Note: the PDK is modified. The flow below ran on ASAP7 with modified .lib files, in which the cells' delays, pin capacitances and power were randomly rescaled. The results are therefore not those of the original ASAP7. The other PDK files (.lef, .gds, wire RC) are unchanged.

[config.mk]
export PLATFORM = asap7
export DESIGN_NAME = data_mem_dumper_flat
export DESIGN_NICKNAME = d
export VERILOG_FILES = /design/src/rtl/bip_pkg.sv /design/src/rtl/data_mem_dumper_if.sv /design/src/rtl/data_mem_dumper.sv /design/src/flat_wrapper.sv
export SDC_FILE = /design/constraint.sdc
export NUM_CORES = 1
export LEC_CHECK = 0
export ABC_AREA = 1
export ABC_CLOCK_PERIOD_IN_PS = 260
export BC_NLDM_LIB_FILES = /design/modified/asap7sc7p5t_AO_RVT_FF_nldm_211120.lib /design/modified/asap7sc7p5t_INVBUF_RVT_FF_nldm_220122.lib /design/modified/asap7sc7p5t_OA_RVT_FF_nldm_211120.lib /design/modified/asap7sc7p5t_SIMPLE_RVT_FF_nldm_211120.lib /design/modified/asap7sc7p5t_SEQ_RVT_FF_nldm_220123.lib
export BUFFER_PORTS_ARGS = -buffer_cell BUFx4_ASAP7_75t_R
export CAP_MARGIN = 10
export CORE_MARGIN = 1.2
export CORE_UTILIZATION = 47
export CORNER = BC
export CTS_CLUSTER_SIZE = 8
export DETAILED_ROUTE_END_ITERATION = 12
export PLACE_DENSITY = 0.71
export SLEW_MARGIN = 0
export SYNTH_ARGS = -nofsm -noshare
export SYNTH_HDL_FRONTEND = slang
export SYNTH_SLANG_ARGS = --single-unit
[constraint.sdc]
# times in ps, capacitances in fF
create_clock -name i_clk -period 260 [get_ports i_clk]
set_clock_uncertainty 15 [all_clocks]
set_input_delay 0 -clock i_clk [delete_from_list [all_inputs] [get_ports i_clk]]
set_output_delay 0 -clock i_clk [all_outputs]
set_load 5 [all_outputs]
[src/rtl/bip_pkg.sv]
// Shared BIP1 debug-path definitions: memory geometry,
// byte width and the dumper state encoding.
package bip_pkg;

   localparam int BYTE_WIDTH     = 8;
   localparam int BIP_RAM_WIDTH  = 16;
   localparam int BIP_RAM_DEPTH  = 1024;
   localparam int BIP_ADDR_WIDTH = 11;

   typedef enum logic [2:0] {
      ST_IDLE    = 3'd0,
      ST_READ    = 3'd1,
      ST_LATCH   = 3'd2,
      ST_SEND_HI = 3'd3,
      ST_WAIT_HI = 3'd4,
      ST_SEND_LO = 3'd5,
      ST_WAIT_LO = 3'd6,
      ST_DONE    = 3'd7
   } state_t;

endpackage

[src/rtl/data_mem_dumper_if.sv]
// Bundle between the dumper, the data_mem read port,
// the uart_tx handshake and the debug controller.
interface data_mem_dumper_if #(
   parameter int RAM_WIDTH  = bip_pkg::BIP_RAM_WIDTH,
   parameter int ADDR_WIDTH = bip_pkg::BIP_ADDR_WIDTH
);
   import bip_pkg::*;

   logic                  i_start;
   logic [ADDR_WIDTH-1:0] i_base_addr;
   logic [ADDR_WIDTH-1:0] i_count;
   logic [ADDR_WIDTH-1:0] o_addr;
   logic [RAM_WIDTH-1:0]  i_mem_data;
   logic [BYTE_WIDTH-1:0] o_tx_data;
   logic                  o_tx_start;
   logic                  i_tx_done;
   logic                  o_busy;
   logic                  o_done;

   modport master (
      input  i_start, i_base_addr, i_count,
      input  i_mem_data, i_tx_done,
      output o_addr, o_tx_data, o_tx_start,
      output o_busy, o_done
   );

   modport slave (
      output i_start, i_base_addr, i_count,
      output i_mem_data, i_tx_done,
      input  o_addr, o_tx_data, o_tx_start,
      input  o_busy, o_done
   );

endinterface

[src/rtl/data_mem_dumper.sv]
// Walks a data_mem range and streams each word to uart_tx
// as two bytes, high byte first.
module data_mem_dumper
   import bip_pkg::*;
#(
   parameter int RAM_WIDTH  = BIP_RAM_WIDTH,
   parameter int RAM_DEPTH  = BIP_RAM_DEPTH,
   parameter int ADDR_WIDTH = BIP_ADDR_WIDTH
) (
   input logic               i_clk,
   input logic               i_rst,
   data_mem_dumper_if.master bus
);

   localparam logic [ADDR_WIDTH:0] DEPTH_W =
      (ADDR_WIDTH+1)'(RAM_DEPTH);
   localparam logic [ADDR_WIDTH-1:0] ADDR_MASK =
      ADDR_WIDTH'(RAM_DEPTH-1);
   localparam logic [ADDR_WIDTH:0] ONE_W =
      (ADDR_WIDTH+1)'(1);

   state_t                state;
   logic [ADDR_WIDTH-1:0] addr_q;
   logic [ADDR_WIDTH:0]   remain_q;
   logic [RAM_WIDTH-1:0]  word_q;
   logic [BYTE_WIDTH-1:0] tx_data_q;
   logic [ADDR_WIDTH:0]   count_w;
   logic [ADDR_WIDTH-1:0] addr_inc;

   assign count_w  = {1'b0, bus.i_count};
   // High address bits are cleared so the walk wraps at RAM_DEPTH.
   assign addr_inc = (addr_q + ADDR_WIDTH'(1)) & ADDR_MASK;

   always_ff @(posedge i_clk) begin
      if (i_rst) begin
         state     <= ST_IDLE;
         addr_q    <= '0;
         remain_q  <= '0;
         word_q    <= '0;
         tx_data_q <= '0;
      end else begin
         unique case (state)
            ST_IDLE: begin
               if (bus.i_start) begin
                  if (bus.i_count != '0) begin
                     addr_q   <= bus.i_base_addr;
                     remain_q <= (count_w > DEPTH_W) ?
                                 DEPTH_W : count_w;
                     state    <= ST_READ;
                  end else begin
                     state <= ST_DONE;
                  end
               end
            end
            ST_READ:  state <= ST_LATCH;
            ST_LATCH: begin
               word_q    <= bus.i_mem_data;
               tx_data_q <=
                  bus.i_mem_data[RAM_WIDTH-1 -: BYTE_WIDTH];
               state     <= ST_SEND_HI;
            end
            ST_SEND_HI: state <= ST_WAIT_HI;
            ST_WAIT_HI: begin
               if (bus.i_tx_done) begin
                  tx_data_q <= word_q[BYTE_WIDTH-1:0];
                  state     <= ST_SEND_LO;
               end
            end
            ST_SEND_LO: state <= ST_WAIT_LO;
            ST_WAIT_LO: begin
               if (bus.i_tx_done) begin
                  if (remain_q == ONE_W) begin
                     state <= ST_DONE;
                  end else begin
                     addr_q   <= addr_inc;
                     remain_q <= remain_q - ONE_W;
                     state    <= ST_READ;
                  end
               end
            end
            ST_DONE: state <= ST_IDLE;
            default: state <= ST_IDLE;
         endcase
      end
   end

   assign bus.o_addr     = addr_q;
   assign bus.o_tx_data  = tx_data_q;
   assign bus.o_tx_start = (state == ST_SEND_HI) ||
                           (state == ST_SEND_LO);
   assign bus.o_busy     = (state != ST_IDLE);
   assign bus.o_done     = (state == ST_DONE);

endmodule
[src/flat_wrapper.sv]
// flat-port wrapper written by rule: the top's interface ports become plain ports
module data_mem_dumper_flat import bip_pkg::*;
#(
   parameter int RAM_WIDTH  = BIP_RAM_WIDTH,
   parameter int RAM_DEPTH  = BIP_RAM_DEPTH,
   parameter int ADDR_WIDTH = BIP_ADDR_WIDTH
)
  (i_clk, i_rst, bus_i_start, bus_i_base_addr, bus_i_count, bus_i_mem_data, bus_i_tx_done, bus_o_addr, bus_o_tx_data, bus_o_tx_start, bus_o_busy, bus_o_done);
  data_mem_dumper_if #(.RAM_WIDTH(RAM_WIDTH), .ADDR_WIDTH(ADDR_WIDTH)) bus_i ();
  input logic i_clk;
  input logic i_rst;
  input wire logic [$bits(bus_i.i_start)-1:0] bus_i_start;
  input wire logic [$bits(bus_i.i_base_addr)-1:0] bus_i_base_addr;
  input wire logic [$bits(bus_i.i_count)-1:0] bus_i_count;
  input wire logic [$bits(bus_i.i_mem_data)-1:0] bus_i_mem_data;
  input wire logic [$bits(bus_i.i_tx_done)-1:0] bus_i_tx_done;
  output wire logic [$bits(bus_i.o_addr)-1:0] bus_o_addr;
  output wire logic [$bits(bus_i.o_tx_data)-1:0] bus_o_tx_data;
  output wire logic [$bits(bus_i.o_tx_start)-1:0] bus_o_tx_start;
  output wire logic [$bits(bus_i.o_busy)-1:0] bus_o_busy;
  output wire logic [$bits(bus_i.o_done)-1:0] bus_o_done;
  assign bus_i.i_start = bus_i_start;
  assign bus_i.i_base_addr = bus_i_base_addr;
  assign bus_i.i_count = bus_i_count;
  assign bus_i.i_mem_data = bus_i_mem_data;
  assign bus_i.i_tx_done = bus_i_tx_done;
  assign bus_o_addr = bus_i.o_addr;
  assign bus_o_tx_data = bus_i.o_tx_data;
  assign bus_o_tx_start = bus_i.o_tx_start;
  assign bus_o_busy = bus_i.o_busy;
  assign bus_o_done = bus_i.o_done;
  data_mem_dumper #(.RAM_WIDTH(RAM_WIDTH), .RAM_DEPTH(RAM_DEPTH), .ADDR_WIDTH(ADDR_WIDTH)) u_core (.i_clk(i_clk), .i_rst(i_rst), .bus(bus_i));
endmodule
[asap7_excerpts/config.mk]
# From asap7/config.mk (excerpt)
# The design's config.mk overrides what is set with ?=.
export DONT_USE_CELLS          = *x1p*_ASAP7* *xp*_ASAP7*
export DONT_USE_CELLS          += SDF* ICG*
export PLACE_DENSITY ?= 0.60
export MIN_ROUTING_LAYER       ?= M2
export MIN_CLK_ROUTING_LAYER   ?= M4
export MAX_ROUTING_LAYER       ?= M7
[asap7_excerpts/tech.lef]
# From asap7/lef/asap7_tech_1x_201209.lef (excerpt)
LAYER M2
  TYPE ROUTING ;
  DIRECTION HORIZONTAL ;
  WIDTH 0.018 ;
  PITCH 0.045 0.036 ;
END M2
LAYER M3
  TYPE ROUTING ;
  DIRECTION VERTICAL ;
  PITCH 0.036 ;
  WIDTH 0.018 ;
END M3
LAYER M4
  TYPE ROUTING ;
  DIRECTION HORIZONTAL ;
  PITCH 0.048 ;
  WIDTH 0.024 ;
END M4
LAYER M5
  TYPE ROUTING ;
  DIRECTION VERTICAL ;
  PITCH 0.048 ;
  WIDTH 0.024 ;
END M5
LAYER M6
  TYPE ROUTING ;
  DIRECTION HORIZONTAL ;
  PITCH 0.064 ;
  WIDTH 0.032 ;
END M6
LAYER M7
  TYPE ROUTING ;
  DIRECTION VERTICAL ;
  PITCH 0.064 ;
  WIDTH 0.032 ;
  TYPE ROUTING ;
  DIRECTION VERTICAL ;
END M7
# From asap7/lef/asap7sc7p5t_28_R_1x_220121a.lef (excerpt)
SITE asap7sc7p5t
  CLASS CORE ;
  SIZE 0.054 BY 0.270 ;
END asap7sc7p5t
[asap7_excerpts/setRC.tcl]
# From asap7/setRC.tcl (excerpt)
# kohm/um and fF/um, for estimates until the routed wires are extracted.
set_layer_rc -layer M2 -resistance 4.62311E-02 -capacitance 1.84542E-01
set_layer_rc -layer M3 -resistance 3.63251E-02 -capacitance 1.53955E-01
set_layer_rc -layer M4 -resistance 2.03083E-02 -capacitance 1.89434E-01
set_layer_rc -layer M5 -resistance 1.93005E-02 -capacitance 1.71593E-01
set_layer_rc -layer M6 -resistance 1.18619E-02 -capacitance 1.76146E-01
set_layer_rc -layer M7 -resistance 1.25311E-02 -capacitance 1.47030E-01
set_wire_rc -signal -resistance 3.23151E-02 -capacitance 1.73323E-01
set_wire_rc -clock -resistance 5.13971E-02 -capacitance 1.44549E-01
[asap7_excerpts/modified/cells.lib]
/* Modified .lib (not the original ASAP7 values) */
/* An excerpt, not the whole library; the values are the modified ones that the flow read. It holds,
   for a selection of cell families, the type with the most instances after synthesis of run 1. Some
   cells of the worst setup path after layout of run 1 are included. Some of that path's arcs have
   their delay table, with only the index points near the path's slews and loads. Of an arc's
   conditions, only those that set its delay on the path are kept. Further tables are examples, with
   their first few index points only. All files have the units and conditions of the first. Other
   cells, attributes and tables are omitted. */
/* /design/modified/asap7sc7p5t_AO_RVT_FF_nldm_211120.lib (modified) */
library (asap7sc7p5t_AO_RVT_FF_nldm_211120) {
  delay_model : table_lookup;
  capacitive_load_unit (1,ff);
  leakage_power_unit : "1pW";
  time_unit : "1ps";
  voltage_unit : "1V";
  input_threshold_pct_fall : 50;
  input_threshold_pct_rise : 50;
  nom_voltage : 0.77;
  output_threshold_pct_fall : 50;
  output_threshold_pct_rise : 50;
  slew_lower_threshold_pct_fall : 10;
  slew_lower_threshold_pct_rise : 10;
  slew_upper_threshold_pct_fall : 90;
  slew_upper_threshold_pct_rise : 90;
  lu_table_template (delay_template_7x7_x1) {
    variable_1 : input_net_transition;
    variable_2 : total_output_net_capacitance;
  }
  cell (AOI21x1_ASAP7_75t_R) {
    area : 0.11664;
    leakage_power () {
      value : 67.0579;
    }
    pin (Y) {
      direction : output;
      function : "(!A1 * !B) + (!A2 * !B)";
      timing () {
        related_pin : "A1";
        timing_sense : negative_unate;
        timing_type : combinational;
        cell_rise (delay_template_7x7_x1) {
          index_1 ("5, 10");
          index_2 ("0.36, 0.72, 1.44");
          values ( \
            "5.90846, 6.93433, 8.88896", \
            "6.83927, 7.97972, 9.96821" \
          );
        }
      }
    }
    pin (A1) {
      direction : input;
      capacitance : 1.54974;
    }
    pin (A2) {
      direction : input;
      capacitance : 1.36221;
    }
    pin (B) {
      direction : input;
      capacitance : 1.55202;
    }
  }
}
/* /design/modified/asap7sc7p5t_INVBUF_RVT_FF_nldm_220122.lib (modified) */
library (asap7sc7p5t_INVBUF_RVT_FF_nldm_211120) {
  lu_table_template (delay_template_7x7_x1) {
    variable_1 : input_net_transition;
    variable_2 : total_output_net_capacitance;
  }
  cell (BUFx2_ASAP7_75t_R) {
    area : 0.0729;
    leakage_power () {
      value : 46.9684;
    }
    pin (Y) {
      direction : output;
      function : "A";
      timing () {
        related_pin : "A";
        timing_sense : positive_unate;
        timing_type : combinational;
        cell_rise (delay_template_7x7_x1) {
          index_1 ("20, 40");
          index_2 ("1.44, 2.88");
          values ( \
            "22.0689, 25.0263", \
            "26.8548, 29.9074" \
          );
        }
      }
    }
    pin (A) {
      direction : input;
      capacitance : 0.744384;
    }
  }
  cell (INVx1_ASAP7_75t_R) {
    area : 0.04374;
    leakage_power () {
      value : 21.5267;
    }
    pin (Y) {
      direction : output;
      function : "!A";
    }
    pin (A) {
      direction : input;
      capacitance : 0.813622;
    }
  }
  cell (INVx2_ASAP7_75t_R) {
    area : 0.05832;
    pin (Y) {
      direction : output;
      function : "!A";
      timing () {
        related_pin : "A";
        timing_sense : negative_unate;
        timing_type : combinational;
        cell_fall (delay_template_7x7_x1) {
          index_1 ("20, 40, 80");
          index_2 ("5.76, 11.52");
          values ( \
            "15.5661, 23.1113", \
            "20.214, 29.683", \
            "25.9485, 38.8917" \
          );
        }
      }
    }
    pin (A) {
      direction : input;
      capacitance : 1.57134;
    }
  }
}
/* /design/modified/asap7sc7p5t_OA_RVT_FF_nldm_211120.lib (modified) */
library (asap7sc7p5t_OA_RVT_FF_nldm_211120) {
  lu_table_template (delay_template_7x7_x1) {
    variable_1 : input_net_transition;
    variable_2 : total_output_net_capacitance;
  }
  power_lut_template (power_template_7x7_x1) {
    variable_1 : input_transition_time;
    variable_2 : total_output_net_capacitance;
  }
  cell (OA21x2_ASAP7_75t_R) {
    area : 0.10206;
    pin (Y) {
      direction : output;
      function : "(A1 * B) + (A2 * B)";
      timing () {
        related_pin : "B";
        timing_sense : positive_unate;
        timing_type : combinational;
        when : "(A1 * A2)";
        cell_fall (delay_template_7x7_x1) {
          index_1 ("5, 10, 20");
          index_2 ("1.44, 2.88");
          values ( \
            "8.85207, 10.3316", \
            "10.036, 11.4972", \
            "12.2068, 13.6946" \
          );
        }
      }
    }
    pin (A1) {
      direction : input;
      capacitance : 0.822415;
    }
    pin (A2) {
      direction : input;
      capacitance : 0.862492;
    }
    pin (B) {
      direction : input;
      capacitance : 0.846307;
    }
  }
  cell (OAI21x1_ASAP7_75t_R) {
    area : 0.11664;
    leakage_power () {
      value : 46.703;
    }
    pin (Y) {
      direction : output;
      function : "(!A1 * !A2) + (!B)";
      internal_power () {
        related_pin : "B";
        when : "(!A1 * A2)";
        rise_power (power_template_7x7_x1) {
          index_1 ("5, 10, 20");
          index_2 ("0.72, 1.44");
          values ( \
            "0.578347, 0.58953", \
            "0.564949, 0.571697", \
            "0.565109, 0.57023" \
          );
        }
      }
    }
    pin (A1) {
      direction : input;
      capacitance : 1.64815;
    }
    pin (A2) {
      direction : input;
      capacitance : 1.43496;
    }
    pin (B) {
      direction : input;
      capacitance : 1.83392;
    }
  }
}
/* /design/modified/asap7sc7p5t_SIMPLE_RVT_FF_nldm_211120.lib (modified) */
library (asap7sc7p5t_SIMPLE_RVT_FF_nldm_250407) {
  lu_table_template (delay_template_7x7) {
    variable_1 : input_net_transition;
    variable_2 : total_output_net_capacitance;
  }
  power_lut_template (power_template_7x7) {
    variable_1 : input_transition_time;
    variable_2 : total_output_net_capacitance;
  }
  cell (AND2x2_ASAP7_75t_R) {
    area : 0.08748;
    cell_leakage_power : 50.2642;
    leakage_power () {
      value : 50.2642;
    }
    pin (Y) {
      direction : output;
      function : "(A * B)";
      timing () {
        related_pin : "A";
        timing_sense : positive_unate;
        timing_type : combinational;
        cell_rise (delay_template_7x7) {
          index_1 ("5, 10, 20");
          index_2 ("1.44, 2.88");
          values ( \
            "15.8326, 18.5436", \
            "16.8894, 19.5978", \
            "18.7754, 21.4982" \
          );
        }
      }
    }
    pin (A) {
      direction : input;
      capacitance : 0.559872;
    }
    pin (B) {
      direction : input;
      capacitance : 0.571241;
    }
  }
  cell (NAND2x1_ASAP7_75t_R) {
    area : 0.08748;
    cell_leakage_power : 74.4833;
    leakage_power () {
      value : 74.4833;
    }
    pin (Y) {
      direction : output;
      function : "(!A) + (!B)";
      timing () {
        related_pin : "A";
        timing_sense : negative_unate;
        timing_type : combinational;
        cell_rise (delay_template_7x7) {
          index_1 ("5, 10, 20");
          index_2 ("0.72, 1.44, 2.88");
          values ( \
            "10.4692, 13.1722, 18.4266", \
            "12.6819, 15.4011, 20.6912", \
            "16.5973, 19.8327, 25.3314" \
          );
        }
      }
      internal_power () {
        related_pin : "B";
        rise_power (power_template_7x7) {
          index_1 ("5, 10");
          index_2 ("0.72, 1.44, 2.88");
          values ( \
            "0.300431, 0.328468, 0.354121", \
            "0.274011, 0.298336, 0.326629" \
          );
        }
      }
    }
    pin (A) {
      direction : input;
      capacitance : 1.11135;
    }
    pin (B) {
      direction : input;
      capacitance : 1.11297;
    }
  }
  cell (NOR2x1_ASAP7_75t_R) {
    area : 0.08748;
    cell_leakage_power : 23.3952;
    leakage_power () {
      value : 23.3952;
    }
    pin (Y) {
      direction : output;
      function : "(!A * !B)";
      timing () {
        related_pin : "B";
        timing_sense : negative_unate;
        timing_type : combinational;
        cell_rise (delay_template_7x7) {
          index_1 ("5, 10");
          index_2 ("0.72, 1.44, 2.88");
          values ( \
            "7.52603, 9.99858, 14.7673", \
            "9.26194, 11.8819, 16.6896" \
          );
        }
      }
    }
    pin (A) {
      direction : input;
      capacitance : 1.10033;
    }
    pin (B) {
      direction : input;
      capacitance : 1.11523;
    }
  }
  cell (OR2x2_ASAP7_75t_R) {
    area : 0.08748;
    cell_leakage_power : 102.527;
    leakage_power () {
      value : 102.527;
    }
    pin (Y) {
      direction : output;
      function : "(A) + (B)";
    }
    pin (A) {
      direction : input;
      capacitance : 0.780802;
    }
    pin (B) {
      direction : input;
      capacitance : 0.777977;
    }
  }
  cell (OR3x1_ASAP7_75t_R) {
    area : 0.08748;
    pin (Y) {
      direction : output;
      function : "(A) + (B) + (C)";
      timing () {
        related_pin : "C";
        timing_sense : positive_unate;
        timing_type : combinational;
        cell_fall (delay_template_7x7) {
          index_1 ("20, 40");
          index_2 ("1.44, 2.88, 5.76");
          values ( \
            "19.4138, 22.7368, 28.5032", \
            "21.4694, 24.8883, 30.7363" \
          );
        }
      }
    }
    pin (A) {
      direction : input;
      capacitance : 0.889025;
    }
    pin (B) {
      direction : input;
      capacitance : 0.833934;
    }
    pin (C) {
      direction : input;
      capacitance : 0.878924;
    }
  }
  cell (XOR2x2_ASAP7_75t_R) {
    area : 0.16038;
    cell_leakage_power : 91.4776;
    leakage_power () {
      value : 91.4776;
    }
    pin (Y) {
      direction : output;
      function : "(A * !B) + (!A * B)";
      timing () {
        related_pin : "A";
        timing_sense : non_unate;
        timing_type : combinational;
        cell_rise (delay_template_7x7) {
          index_1 ("5, 10, 20");
          index_2 ("1.44, 2.88");
          values ( \
            "16.6643, 18.5294", \
            "17.7229, 19.5909", \
            "19.5638, 21.4334" \
          );
        }
      }
    }
    pin (A) {
      direction : input;
      capacitance : 0.906202;
    }
    pin (B) {
      direction : input;
      capacitance : 0.984383;
    }
  }
}
/* /design/modified/asap7sc7p5t_SEQ_RVT_FF_nldm_220123.lib (modified) */
library (asap7sc7p5t_SEQ_RVT_FF_nldm_220123) {
  lu_table_template (delay_template_7x7) {
    variable_1 : input_net_transition;
    variable_2 : total_output_net_capacitance;
  }
  power_lut_template (passive_power_template_7x1) {
    variable_1 : input_transition_time;
  }
  cell (DFFHQNx1_ASAP7_75t_R) {
    area : 0.2916;
    leakage_power () {
      value : 82.8839;
    }
    pin (QN) {
      direction : output;
      function : "IQN";
      timing () {
        related_pin : "CLK";
        timing_sense : non_unate;
        timing_type : rising_edge;
        cell_rise (delay_template_7x7) {
          index_1 ("40, 80");
          index_2 ("2.88, 5.76");
          values ( \
            "40.8084, 48.1931", \
            "44.7165, 52.1024" \
          );
        }
      }
    }
    pin (CLK) {
      direction : input;
      capacitance : 0.678613;
      internal_power () {
        when : "(!D * !QN)";
        fall_power (passive_power_template_7x1) {
          index_1 ("5, 10, 20");
          values ( \
            "0.875926, 0.868855, 0.862562" \
          );
        }
      }
    }
    pin (D) {
      direction : input;
      capacitance : 0.807755;
    }
    ff (IQN,IQNN) {
      clocked_on : "CLK";
      next_state : "!D";
    }
  }
}
Results with the modified .lib:
; The excerpt's cells in the synthesized netlist of run 1
[synth_cell_usage]
columns = cell_type, count, area_um2
row1 = DFFHQNx1, 42, 12.247
row2 = OAI21x1, 42, 4.899
row3 = NAND2x1, 42, 3.674
row4 = INVx1, 40, 1.750
row5 = OA21x2, 33, 3.368
row6 = NOR2x1, 23, 2.012
row7 = AOI21x1, 20, 2.333
row8 = OR2x2, 19, 1.662
row9 = AND2x2, 17, 1.487
row10 = BUFx2, 12, 0.875
row11 = OR3x1, 10, 0.875
row12 = XOR2x2, 6, 0.962
row13 = INVx2, 2, 0.117
row14 = types not in the excerpt (11), 57, 5.905
row15 = total, 365, 42.165

; Slew, load and delay along the final worst setup path of run 1
; Extracted parasitics: loads include the wires, and delays are computed at the effective capacitance, not at the whole load.
[layout_path_start]
path_kind = register to register
launch_clk_at_ps = 58.9
[layout_arcs]
columns = cell_type, pins, edge_in_out, input_wire_delay_ps, in_slew_ps, load_fF, cell_delay_ps, t_out_ps
row1 = DFFHQNx1, CLK to QN, rise to rise, 0.0, 50.2, 5.15, 47.4, 106.3
row2 = INVx2, A to Y, rise to fall, 0.4, 32.4, 6.52, 19.4, 126.1
row3 = OR3x1, A to Y, fall to fall, 0.3, 25.8, 6.66, 30.8, 157.2
row4 = OR3x1, C to Y, fall to fall, 0.6, 30.4, 2.38, 22.6, 180.3
row5 = NOR2x2, B to Y, fall to rise, 0.2, 13.6, 5.21, 17.1, 197.6
row6 = BUFx4f, A to Y, rise to rise, 0.3, 25.4, 24.04, 39.2, 237.1
row7 = OAI21x1, A1 to Y, rise to fall, 6.2, 57.3, 0.90, 7.3, 250.7
row8 = OA21x2, B to Y, fall to fall, 0.1, 10.0, 1.26, 9.8, 260.5
row9 = NOR2x1, B to Y, fall to rise, 0.1, 6.0, 0.81, 8.2, 268.8
row10 = BUFx2, A to Y, rise to rise, 0.1, 21.7, 0.99, 21.5, 290.4
[layout_capture]
arrival_time_ps = 290.5
required_ps = 297.2
setup_slack_ps = 6.6

Results with the modified .lib:
==> out/qor.yml, run 1 <==
sta:
  tightest_slew_ps: 155
  fin_crit_sh: 0.974
  period_needed_ps: 253
  slew_headroom: 0.514
  fin_ws_ps: 6.63
  rsz0062_at_grt: "yes"
  hold_ws_ps: 4.40
  setup_viol: 0
  hold_viol: 0
  max_freq_mhz: 3950
  drv_slew: 0
global_routing:
  grt_pass1_vias: 3748
  grt_pass1_wl_um: 1590
  grt_start_max_net_pins: 25
  overflow: 0
  grt_util_all_layers: 0.0864
final_layout:
  ff_latch_area_um2: 12.2
  fill_cells: 437
  synthToLayoutAreaGrowth_pct: 40.9
  mostFrequentLayoutCells: "BUFx2 (122), BUFx4 (63), NAND2x1 (42), OAI21x1 (42), DFFHQNx1 (42)"
  layout_commonest_cell: "BUFx2"
  finish.instance_area_um2: 59.4
  multiInputGateArea_um2: 26.4
  fin_nets: 586
  insertedDiodeCount: 0
  drive_gt1_frac: 0.538
pwr:
  total_power_mw: 2.00
  sw_frac_of_total: 0.464
  p_per_area_mw_per_mm2: 33600
  clkPwrFrac: 0.076
  p_switching_uw: 926
  p_leak_nw: 24.6
  p_seq_frac: 0.271
  internal_power_mw: 1.07
  comb_power_share: 0.653
  ir_worst_vdd_mv: 11.6
detailed_routing:
  wl_m2_um: 354
  drt-total-wl_um: 1020
  drt_pre_antenna_iters: 4
  route.m4.wl_um: 94
  post-route-drc-count: 0
  routed_via_density: 6.32
  wl_per_cell_um: 1.66
  wl_m3_um: 510
  num_vias: 3873
  dr.first_iter.drc_count: 32
  routed.top_layer: "M5"
  postRouteAntennaNets: 0
clock_network:
  tritoncts: "built"
  cts_htree_levels: 2
  cts_root_buf: "BUFx2"
  clock_path_buffers: 2
  numCtsBuffers: 5
  clk_latency_ps: 61
  clkSinkCount: 42
  clk_pin_slew_worst_paths_ps: 51
critical_path:
  startpoint_type: "flip-flop"
  crit_path_max_fanout: 14
  ff2ff_setup_slack_ps: 7
  arrival_ps: 291
  reg2reg_to: "u_core.remain_q[7]"
  cp.required_ps: 297
  endpoint_kind: "flip-flop"
  r2r_start: "u_core.state[0]"
  crit_type: "reg2reg"
  rr_worst_depth: 9
worst_hold_path:
  hp-start: "bus_i_base_addr[8]"
  whs_path_depth: 7
  holdCritPathClass: "in2reg"
  hold_end: "u_core.bus.o_addr[8]"
die:
  pin_count: 64
  die_w_um: 11.9
  die_y_um: 11.9
  die_area_um2: 141
  coreArea_um2: 86.3
  placementRows: 34
  start_util: 0.489
synth:
  async_reset_ff_frac: 0
  synthesis.instances: 365
  synth.distinct_cells: 24
  syn_area_per_cell_um2: 0.116
  yosysSeqAreaShare: 0.290
  synth_flop_cell: "DFFHQNx1"
  synth_seq_cells: 42
  syn_area_um2: 42.2
  syn_nets: 407
  ys.warnings.count: 1
place:
  place_congestion: 0.604
  portBuffers: 63
  dp_hpwl_um: 659
  dpl-instance-area_um2: 49.7
  pre_cts_slack_ps: 27.8
flow_run:
  drv_cap: 0
status:
  status: "finished clean"
==> power groups by stage <==
stage / Clock, mW / Combinational (mW) / Sequential, mW
final: 0.151 / 1.30 / 0.542
after global routing: 0.159 / 1.35 / 0.548
after CTS: 0.153 / 1.26 / 0.541
after detailed placement: 0 / 1.19 / 0.551
after global placement: 0 / 1.18 / 0.551
after floorplan: 0 / 1.03 / 0.544
==> state kept, by name (all words and copies together) (netlist names) <==
register,flops
u_core.remain_q,12
u_core.bus.o_addr,11
u_core.bus.o_tx_data,8
u_core.word_q,8
u_core.state,3
==> layer usage <==
layer / vias up / track usage
M1: 1564 / -
M2: 2013 / 0.179
M3: 238 / 0.185
M4: 58 / 0.0249
M5: 0 / 0.0281
M6: 0 / 0
M7: - / 0
==> worst max-delay path, cell delays in order, from the launching register on <==
cell and delay (ps):
DFFHQNx1 47, INVx2 19, OR3x1 31, OR3x1 23
NOR2x2 17, BUFx4f 39, OAI21x1 7, OA21x2 10
NOR2x1 8, BUFx2 22
==> repair_timing <==
item / in CTS / in global routing
setup endpoints to repair: 0 / 5
setup buffers: 0 / 4
gates resized for setup: 0 / 4
hold buffers: 101 / 16
hold endpoints to repair: 41 / 8
==> synthesized netlist by cell type, types with 2 or more instances <==
cell type / instances / area (um^2)
DFFHQNx1: 42 / 12.2
NAND2x1: 42 / 3.67
OAI21x1: 42 / 4.90
INVx1: 40 / 1.75
OA21x2: 33 / 3.37
NOR2x1: 23 / 2.01
AOI21x1: 20 / 2.33
OR2x2: 19 / 1.66
AND2x2: 17 / 1.49
AO21x1: 13 / 1.14
BUFx2: 12 / 0.875
OR4x1: 11 / 1.12
AND3x1: 10 / 0.875
OR3x1: 10 / 0.875
OA211x2: 9 / 1.05
BUFx3: 7 / 0.612
XOR2x2: 6 / 0.962
INVx2: 2 / 0.117
NOR2x2: 2 / 0.292
==> cells by family (layout without fill, tap and decap cells) <==
group                     after synthesis  count (layout)  share of synthesized area
AOI/OAI and AO/OA                     120             120                      0.315
xor gates and xnor gates                7               7                     0.0266
buffers and inverters                  62             242                     0.0830
DFF                                    42              42                      0.290
and+or+nand+nor                       134             134                      0.285
==> area by class of cell <==
| class | count | share of cell area |
|---|---|---|
| clock buffer | 5 | 0.00613 |
| clock inverter | 3 | 0.00466 |
| inverter | 42 | 0.0319 |
| multi-input combinational | 261 | 0.445 |
| sequential | 42 | 0.206 |
| tap | 68 | 0.0334 |
| timing repair buffer | 192 | 0.273 |
==> worst max-delay path by stage <==
stage | slack, ps | startpoint | cells past startpoint | end
floorplan | 19 | u_core.state[0] | 8 | u_core.bus.o_addr[9]
global placement | 30 | u_core.state[2] | 7 | u_core.remain_q[7]
detailed placement | 28 | u_core.state[1] | 5 | u_core.bus.o_tx_data[4]
CTS | 5 | u_core.state[0] | 9 | u_core.bus.o_addr[2]
global route | -1 | u_core.state[0] | 9 | u_core.remain_q[7]
finish | 7 | u_core.state[0] | 9 | u_core.remain_q[7]
==> per-stage QoR <==
| step | setup TNS, ps | cells | util |
|---|---|---|---|
| after floorplan | 0 | 365 | - |
| after global placement | 0 | 484 | 0.576 |
| after detailed placement | 0 | 484 | 0.576 |
| after CTS | 0 | 593 | 0.669 |
| after global routing | -1.21 | 613 | 0.689 |
| final | 0 | 613 | 0.689 |
No activity file was read; power rests on OpenSTA's default activity.
==> run 2, diff against run 1 <==
--- a/config.mk
+++ b/config.mk
@@ -15,7 +15,8 @@
 export CORNER = BC
 export CTS_CLUSTER_SIZE = 8
 export DETAILED_ROUTE_END_ITERATION = 12
-export PLACE_DENSITY = 0.71
+export GPL_TIMING_DRIVEN = 0
+export PLACE_DENSITY = 0.78
 export SLEW_MARGIN = 0
 export SYNTH_ARGS = -nofsm -noshare
 export SYNTH_HDL_FRONTEND = slang
--- a/constraint.sdc
+++ b/constraint.sdc
@@ -3,4 +3,4 @@
 set_clock_uncertainty 15 [all_clocks]
 set_input_delay 0 -clock i_clk [delete_from_list [all_inputs] [get_ports i_clk]]
 set_output_delay 0 -clock i_clk [all_outputs]
-set_load 5 [all_outputs]
+set_load 10 [all_outputs]
Results with the modified .lib:
==> run 2 against run 1 <==
Against the previous run:
- cell area hardly changed
- wire length is 3.5% lower
- critical path type unchanged
- total power is 2.5% higher
- final cell count is 0.49% higher
- clock power hardly changed
- critical path depth is 1 higher
- via count is 2.7% lower
- register-to-register slack hardly changed
- first-iteration DRC count is 120% higher
- clock-buffer cell count stayed put
- sequential share of layout area hardly changed
- global-route usage hardly changed
==> out/qor.yml, run 2 (synthesis results as in run 1) <==
critical_path:
  r2r_start: "u_core.state[0]"
  startpoint_type: "flip-flop"
  reg2reg_to: "u_core.remain_q[1]"
  crit_path_max_fanout: 10
  crit_type: "reg2reg"
  arrival_ps: 288
  cp.required_ps: 294
  endpoint_kind: "flip-flop"
  rr_worst_depth: 10
  ff2ff_setup_slack_ps: 7
place:
  dp_hpwl_um: 694
  portBuffers: 62
  place_congestion: 0.555
clock_network:
  cts_htree_levels: 2
  clkSinkCount: 42
  cts_root_buf: "BUFx2"
  clk_pin_slew_worst_paths_ps: 51
  clk_latency_ps: 62
  tritoncts: "built"
  numCtsBuffers: 5
  post-cts-setup-buffers: 0
  clock_path_buffers: 2
die:
  placementRows: 34
  pin_count: 64
  coreArea_um2: 86.3
  die_w_um: 11.9
  start_util: 0.489
  die_area_um2: 141
  die_y_um: 11.9
final_layout:
  synthToLayoutAreaGrowth_pct: 41.0
  regMostFlops: "u_core.remain_q"
  drive_gt1_frac: 0.540
  fin_nets: 589
  layout_commonest_cell: "BUFx2"
  largest_register_ffs: 12
  insertedDiodeCount: 0
  mostFrequentLayoutCells: "BUFx2 (129), BUFx4 (62), NAND2x1 (42), OAI21x1 (42)"
  fill_cells: 453
status:
  status: "finished clean"
sta:
  drv_slew: 0
  setup_tns_ps: 0
  setup_viol: 0
  hold_viol: 0
  hold_ws_ps: 1.41
  rsz0062_at_grt: "no"
  max_freq_mhz: 3950
  fin_crit_sh: 0.975
  slew_headroom: 0.704
  tightest_slew_ps: 94.6
  period_needed_ps: 253
detailed_routing:
  dr.first_iter.drc_count: 69
  post-route-drc-count: 0
  postRouteAntennaNets: 0
  route.m4.wl_um: 89
  wl_per_cell_um: 1.59
  wl_m3_um: 504
  wl_m2_um: 351
  num_vias: 3770
  drt-total-wl_um: 979
  routed_via_density: 6.12
  drt_pre_antenna_iters: 4
flow_run:
  drv_cap: 0
global_routing:
  grt_pass1_vias: 3657
  grt_util_all_layers: 0.0867
  overflow: 0
  grt_pass1_wl_um: 1610
  grt_start_max_net_pins: 15
pwr:
  p_per_area_mw_per_mm2: 34400
  ir_worst_vdd_mv: 11.4
  p_leak_nw: 24.5
worst_hold_path:
  hp-start: "bus_i_start"
  hold_end: "u_core.state[2]"
  whs_path_depth: 5
  holdCritPathClass: "in2reg"
## run 2: cell count changes in the layout (fill, tap and decap cells not counted), sizes merged
cell,previous run,this run
BUF,197,200
## run 2: layout make-up
cell class / instances / area (um^2) / area share
multi-input combinational: 261 / 26.4 / 0.444
timing repair buffer: 176 / 14.6 / 0.246
sequential: 42 / 12.3 / 0.207
tap: 68 / 1.98 / 0.0334
inverter: 42 / 1.88 / 0.0316
buffer: 19 / 1.60 / 0.0270
clock buffer: 5 / 0.365 / 0.00613
clock inverter: 3 / 0.277 / 0.00466
## run 2: what timing repair did
item	CTS	global route
hold endpoints to repair	41	8
gates resized for setup	1	4
hold buffers	101	13
endpoints found under the setup margin	1	15
## run 2: metrics by stage
step / std cells / worst slack (ps) / utilization / cell area [um^2] / power (mW)
final: 616 / 6.51 / 0.689 / 59.4 / 2.05
after CTS: 604 / 0.778 / 0.678 / 58.5 / 2.04
after detailed placement: 495 / 3.46 / 0.585 / 50.5 / 1.85
after global routing: 616 / 0.623 / 0.689 / 59.4 / 2.11
after global placement: 495 / 3.98 / 0.585 / 50.5 / 1.84
after floorplan: 365 / 18.7 / - / 42.2 / 1.67
## run 2: metal layers
metal  part of all wire  global-route usage  vias to the layer above
M7                    0                   0                        -
M6                    0                   0                        0
M5                0.033              0.0221                        0
M4                0.091              0.0255                       32
M3                 0.51               0.193                      189
M2                 0.36               0.176                     1979
M1                    -                   -                     1570
## run 2: worst max-delay path, cell delays in order (launching register included)
cell,delay (ps)
DFFHQNx2,48
INVx3,14
OR3x1,18
BUFx3,26
OA21x2,15
NOR2x1,14
OAI21x1,15
NOR2x2,18
BUFx6f,31
OAI21x1,10
AOI21x1,9
## run 2: how the worst max path moves through the flow
stage | startpoint | to | slack [ps] | cells past startpoint
after global placement | u_core.state[0] | u_core.bus.o_addr[9] | 4 | 8
after CTS | u_core.state[0] | u_core.bus.o_addr[2] | 0.8 | 8
final | u_core.state[0] | u_core.remain_q[1] | 7 | 10
after global routing | u_core.state[1] | u_core.word_q[5] | 0.6 | 8
after detailed placement | u_core.state[0] | u_core.bus.o_addr[9] | 3 | 8
after floorplan | u_core.state[0] | u_core.bus.o_addr[9] | 19 | 8
## run 2: report_power, final
part           leakage (nW)  total [mW]  internal [mW]  switching (mW)
Sequential             3.81       0.543          0.469          0.0741
Clock                 0.257       0.150         0.0353           0.115
Combinational          20.5        1.35          0.541           0.812
Total                  24.5        2.05           1.05            1.00
==> run 3, diff against run 2 <==
--- a/config.mk
+++ b/config.mk
@@ -5,7 +5,6 @@
 export SDC_FILE = /design/constraint.sdc
 export NUM_CORES = 1
 export LEC_CHECK = 0
-export ABC_AREA = 1
 export ABC_CLOCK_PERIOD_IN_PS = 260
 export BC_NLDM_LIB_FILES = /design/modified/asap7sc7p5t_AO_RVT_FF_nldm_211120.lib /design/modified/asap7sc7p5t_INVBUF_RVT_FF_nldm_220122.lib /design/modified/asap7sc7p5t_OA_RVT_FF_nldm_211120.lib /design/modified/asap7sc7p5t_SIMPLE_RVT_FF_nldm_211120.lib /design/modified/asap7sc7p5t_SEQ_RVT_FF_nldm_220123.lib
 export BUFFER_PORTS_ARGS = -buffer_cell BUFx4_ASAP7_75t_R
Results with the modified .lib:
==> run 3 against run 2 <==
Against the previous run:
- total power shrank 13%
- critical path depth fell by 3
- area after synthesis fell by 9.2%
==> out/qor.yml, run 3 <==
die:
  die_area_um2: 130
  placementRows: 32
  die_y_um: 11.4
  die_w_um: 11.4
  pin_count: 64
  start_util: 0.494
  coreArea_um2: 77.4
synth:
  yosys-top-cells-area: "DFFHQNx1 (32%), NOR2x1 (7.3%), OA211x2 (5.5%)"
  netlist.area_leader.share: 0.320
  yosysTopAreaCell: "DFFHQNx1"
  yosysMostFrequentCell: "DFFHQNx1"
  synth_seq_cells: 42
  syn_area_um2: 38.3
  synth_flop_cell: "DFFHQNx1"
  synthesis.instances: 317
  synth_commonest_cells: "DFFHQNx1 (42), INVx1 (38), NOR2x1 (32)"
  async_reset_ff_frac: 0
  syn_nets: 359
  yosysSeqAreaShare: 0.320
  syn_area_per_cell_um2: 0.121
  synth.distinct_cells: 32
  ys.warnings.count: 1
final_layout:
  synthToLayoutAreaGrowth_pct: 51.1
  regMostFlops: "u_core.remain_q"
  mostFrequentLayoutCells: "BUFx2 (150), BUFx4 (62), DFFHQNx1 (42)"
  layout_commonest_cell: "BUFx2"
  final_core_util: 0.747
  largest_register_ffs: 12
  drive_gt1_frac: 0.538
  insertedDiodeCount: 0
  fin_nets: 567
  fill_cells: 347
critical_path:
  reg2reg_to: "u_core.bus.o_addr[6]"
  cp.required_ps: 297
  arrival_ps: 291
  crit_path_cell_trace: "AND4x2, AND4x1, AND4x2, NOR2x2, BUFx6f, AOI221x1, BUFx2"
  critPathLaunch: "u_core.remain_q[5]"
  cp_num_buf_inv: 2
  crit_cells: 7
  endpoint_kind: "flip-flop"
  cp-endpoint: "u_core.bus.o_addr[6]"
  max_stage_delay_ps: 42
  cpMostUsedCell: "AND4x2"
  rr_worst_depth: 7
  crit_path_max_fanout: 9
  crit_type: "reg2reg"
  r2r_start: "u_core.remain_q[5]"
  ff2ff_setup_slack_ps: 6
  critical_path.top_delay_family: "simple AND/OR/NAND/NOR gates"
  slowest_stage: "DFFHQNx1"
  startpoint_type: "flip-flop"
sta:
  tightest_slew_ps: 66.6
  fin_crit_sh: 0.977
  hold_ws_ps: 1.51
  slew_headroom: 0.792
  period_needed_ps: 254
  drv_slew: 0
  fin_ws_ps: 6.01
  hold_viol: 0
  setup_viol: 0
  setup_tns_ps: 0
  max_freq_mhz: 3940
  rsz0062_at_grt: "no"
clock_network:
  cts_htree_levels: 2
  clock_path_buffers: 2
  numCtsBuffers: 5
  clk_pin_slew_worst_paths_ps: 49
  cts_root_buf: "BUFx2"
  clkSinkCount: 42
  tritoncts: "built"
  clk_latency_ps: 61
detailed_routing:
  drt_pre_antenna_iters: 4
  post-route-drc-count: 0
  wl_per_cell_um: 1.91
  num_vias: 4009
  dr.first_iter.drc_count: 60
  routed_via_density: 6.79
  wl_m2_um: 384
  wl_m3_um: 565
  drt-total-wl_um: 1130
  postRouteAntennaNets: 0
  route.m4.wl_um: 128
worst_hold_path:
  holdCritPathClass: "in2reg"
global_routing:
  grt_util_all_layers: 0.0972
  grt_start_max_net_pins: 14
  grt_pass1_vias: 3620
  grt_pass1_wl_um: 1710
  overflow: 0
place:
  dp_hpwl_um: 663
  portBuffers: 62
  pre_cts_slack_ps: 19.2
  place_congestion: 0.580
flow_run:
  drv_cap: 0
pwr:
  p_per_area_mw_per_mm2: 30900
  total_power_mw: 1.79
  ir_worst_vdd_mv: 11.0
  p_leak_nw: 22.0
status:
  status: "finished clean"
-- run 3: changes by cell type after synthesis, moves of 9 or more --
cell / before / now
OAI21x1: 42 / 4
NAND2x1: 42 / 20
OA21x2: 33 / 11
OR2x2: 19 / 1
AO32x1: 0 / 15
OR3x1: 10 / 24
AOI21x1: 20 / 7
AOI221x1: 0 / 9
NOR2x1: 23 / 32
OA211x2: 9 / 18
-- run 3: through the flow --
| stage | cells | cell area, um^2 |
|---|---|---|
| finish | 590 | 57.8 |
| global route | 590 | 57.8 |
| CTS | 552 | 54.8 |
| detailed placement | 443 | 46.5 |
| global placement | 443 | 46.5 |
| floorplan | 317 | 38.3 |
-- run 3: what timing repair did --
item	CTS	global route
hold buffers	101	34
endpoints found under the hold margin	42	23
setup buffers	0	4
endpoints found under the setup margin	0	8
resized for setup	0	7
-- run 3: kinds of logic (layout without fill, tap and decap cells) --
family                 count (synthesis)  after routing  share of synthesized area
AND/OR/NAND/NOR                      121            121                      0.296
flip-flops                            42             42                      0.320
AO/OA/AOI/OAI                         87             87                      0.272
buffers and inverters                 65            274                      0.103
XOR/XNOR                               2              2                    0.00838
-- run 3: worst reg2reg max path, stage delays in order (launching register included) --
cell and delay, ps:
DFFHQNx1 42, AND4x2 40, AND4x1 27, AND4x2 38
NOR2x2 17, BUFx6f 28, AOI221x1 15, BUFx2 23
-- run 3: power by group --
part	switching [mW]	internal (mW)
Clock	0.110	0.0701
Sequential	0.0892	0.470
Combinational	0.588	0.462
-- run 3: metal layers --
layer,global-route usage,up-vias,share of wire
M1,-,1541,-
M2,0.212,2088,0.34
M3,0.201,325,0.50
M4,0.0275,55,0.11
M5,0.0300,0,0.043
M6,0,0,0
M7,0,-,0
-- run 3: final cells by class --
class / count / area [um^2] / area share
multi-input cells: 210 / 22.1 / 0.382
repair buffers: 201 / 16.6 / 0.287
flip-flops and latches: 42 / 12.2 / 0.212
plain buffers: 26 / 2.38 / 0.0411
well taps: 64 / 1.87 / 0.0323
inverters: 39 / 1.74 / 0.0300
clock buffers: 7 / 0.875 / 0.0151
clock inverters: 1 / 0.0875 / 0.00151
-- run 3: worst min-delay path by stage --
| stage | startpoint | endpoint | slack (ps) | depth (start not counted) |
|---|---|---|---|---|
| after floorplan | bus_i_mem_data[0] | u_core.word_q[0] | -8 | 1 |
| after global placement | bus_i_mem_data[6] | u_core.word_q[6] | 14 | 2 |
| after detailed placement | bus_i_mem_data[0] | u_core.word_q[0] | 14 | 2 |
| after CTS | bus_i_count[1] | u_core.remain_q[1] | -34 | 3 |
| after global routing | bus_i_count[10] | u_core.remain_q[11] | 3 | 6 |
| final | bus_i_count[10] | u_core.remain_q[11] | 2 | 6 |
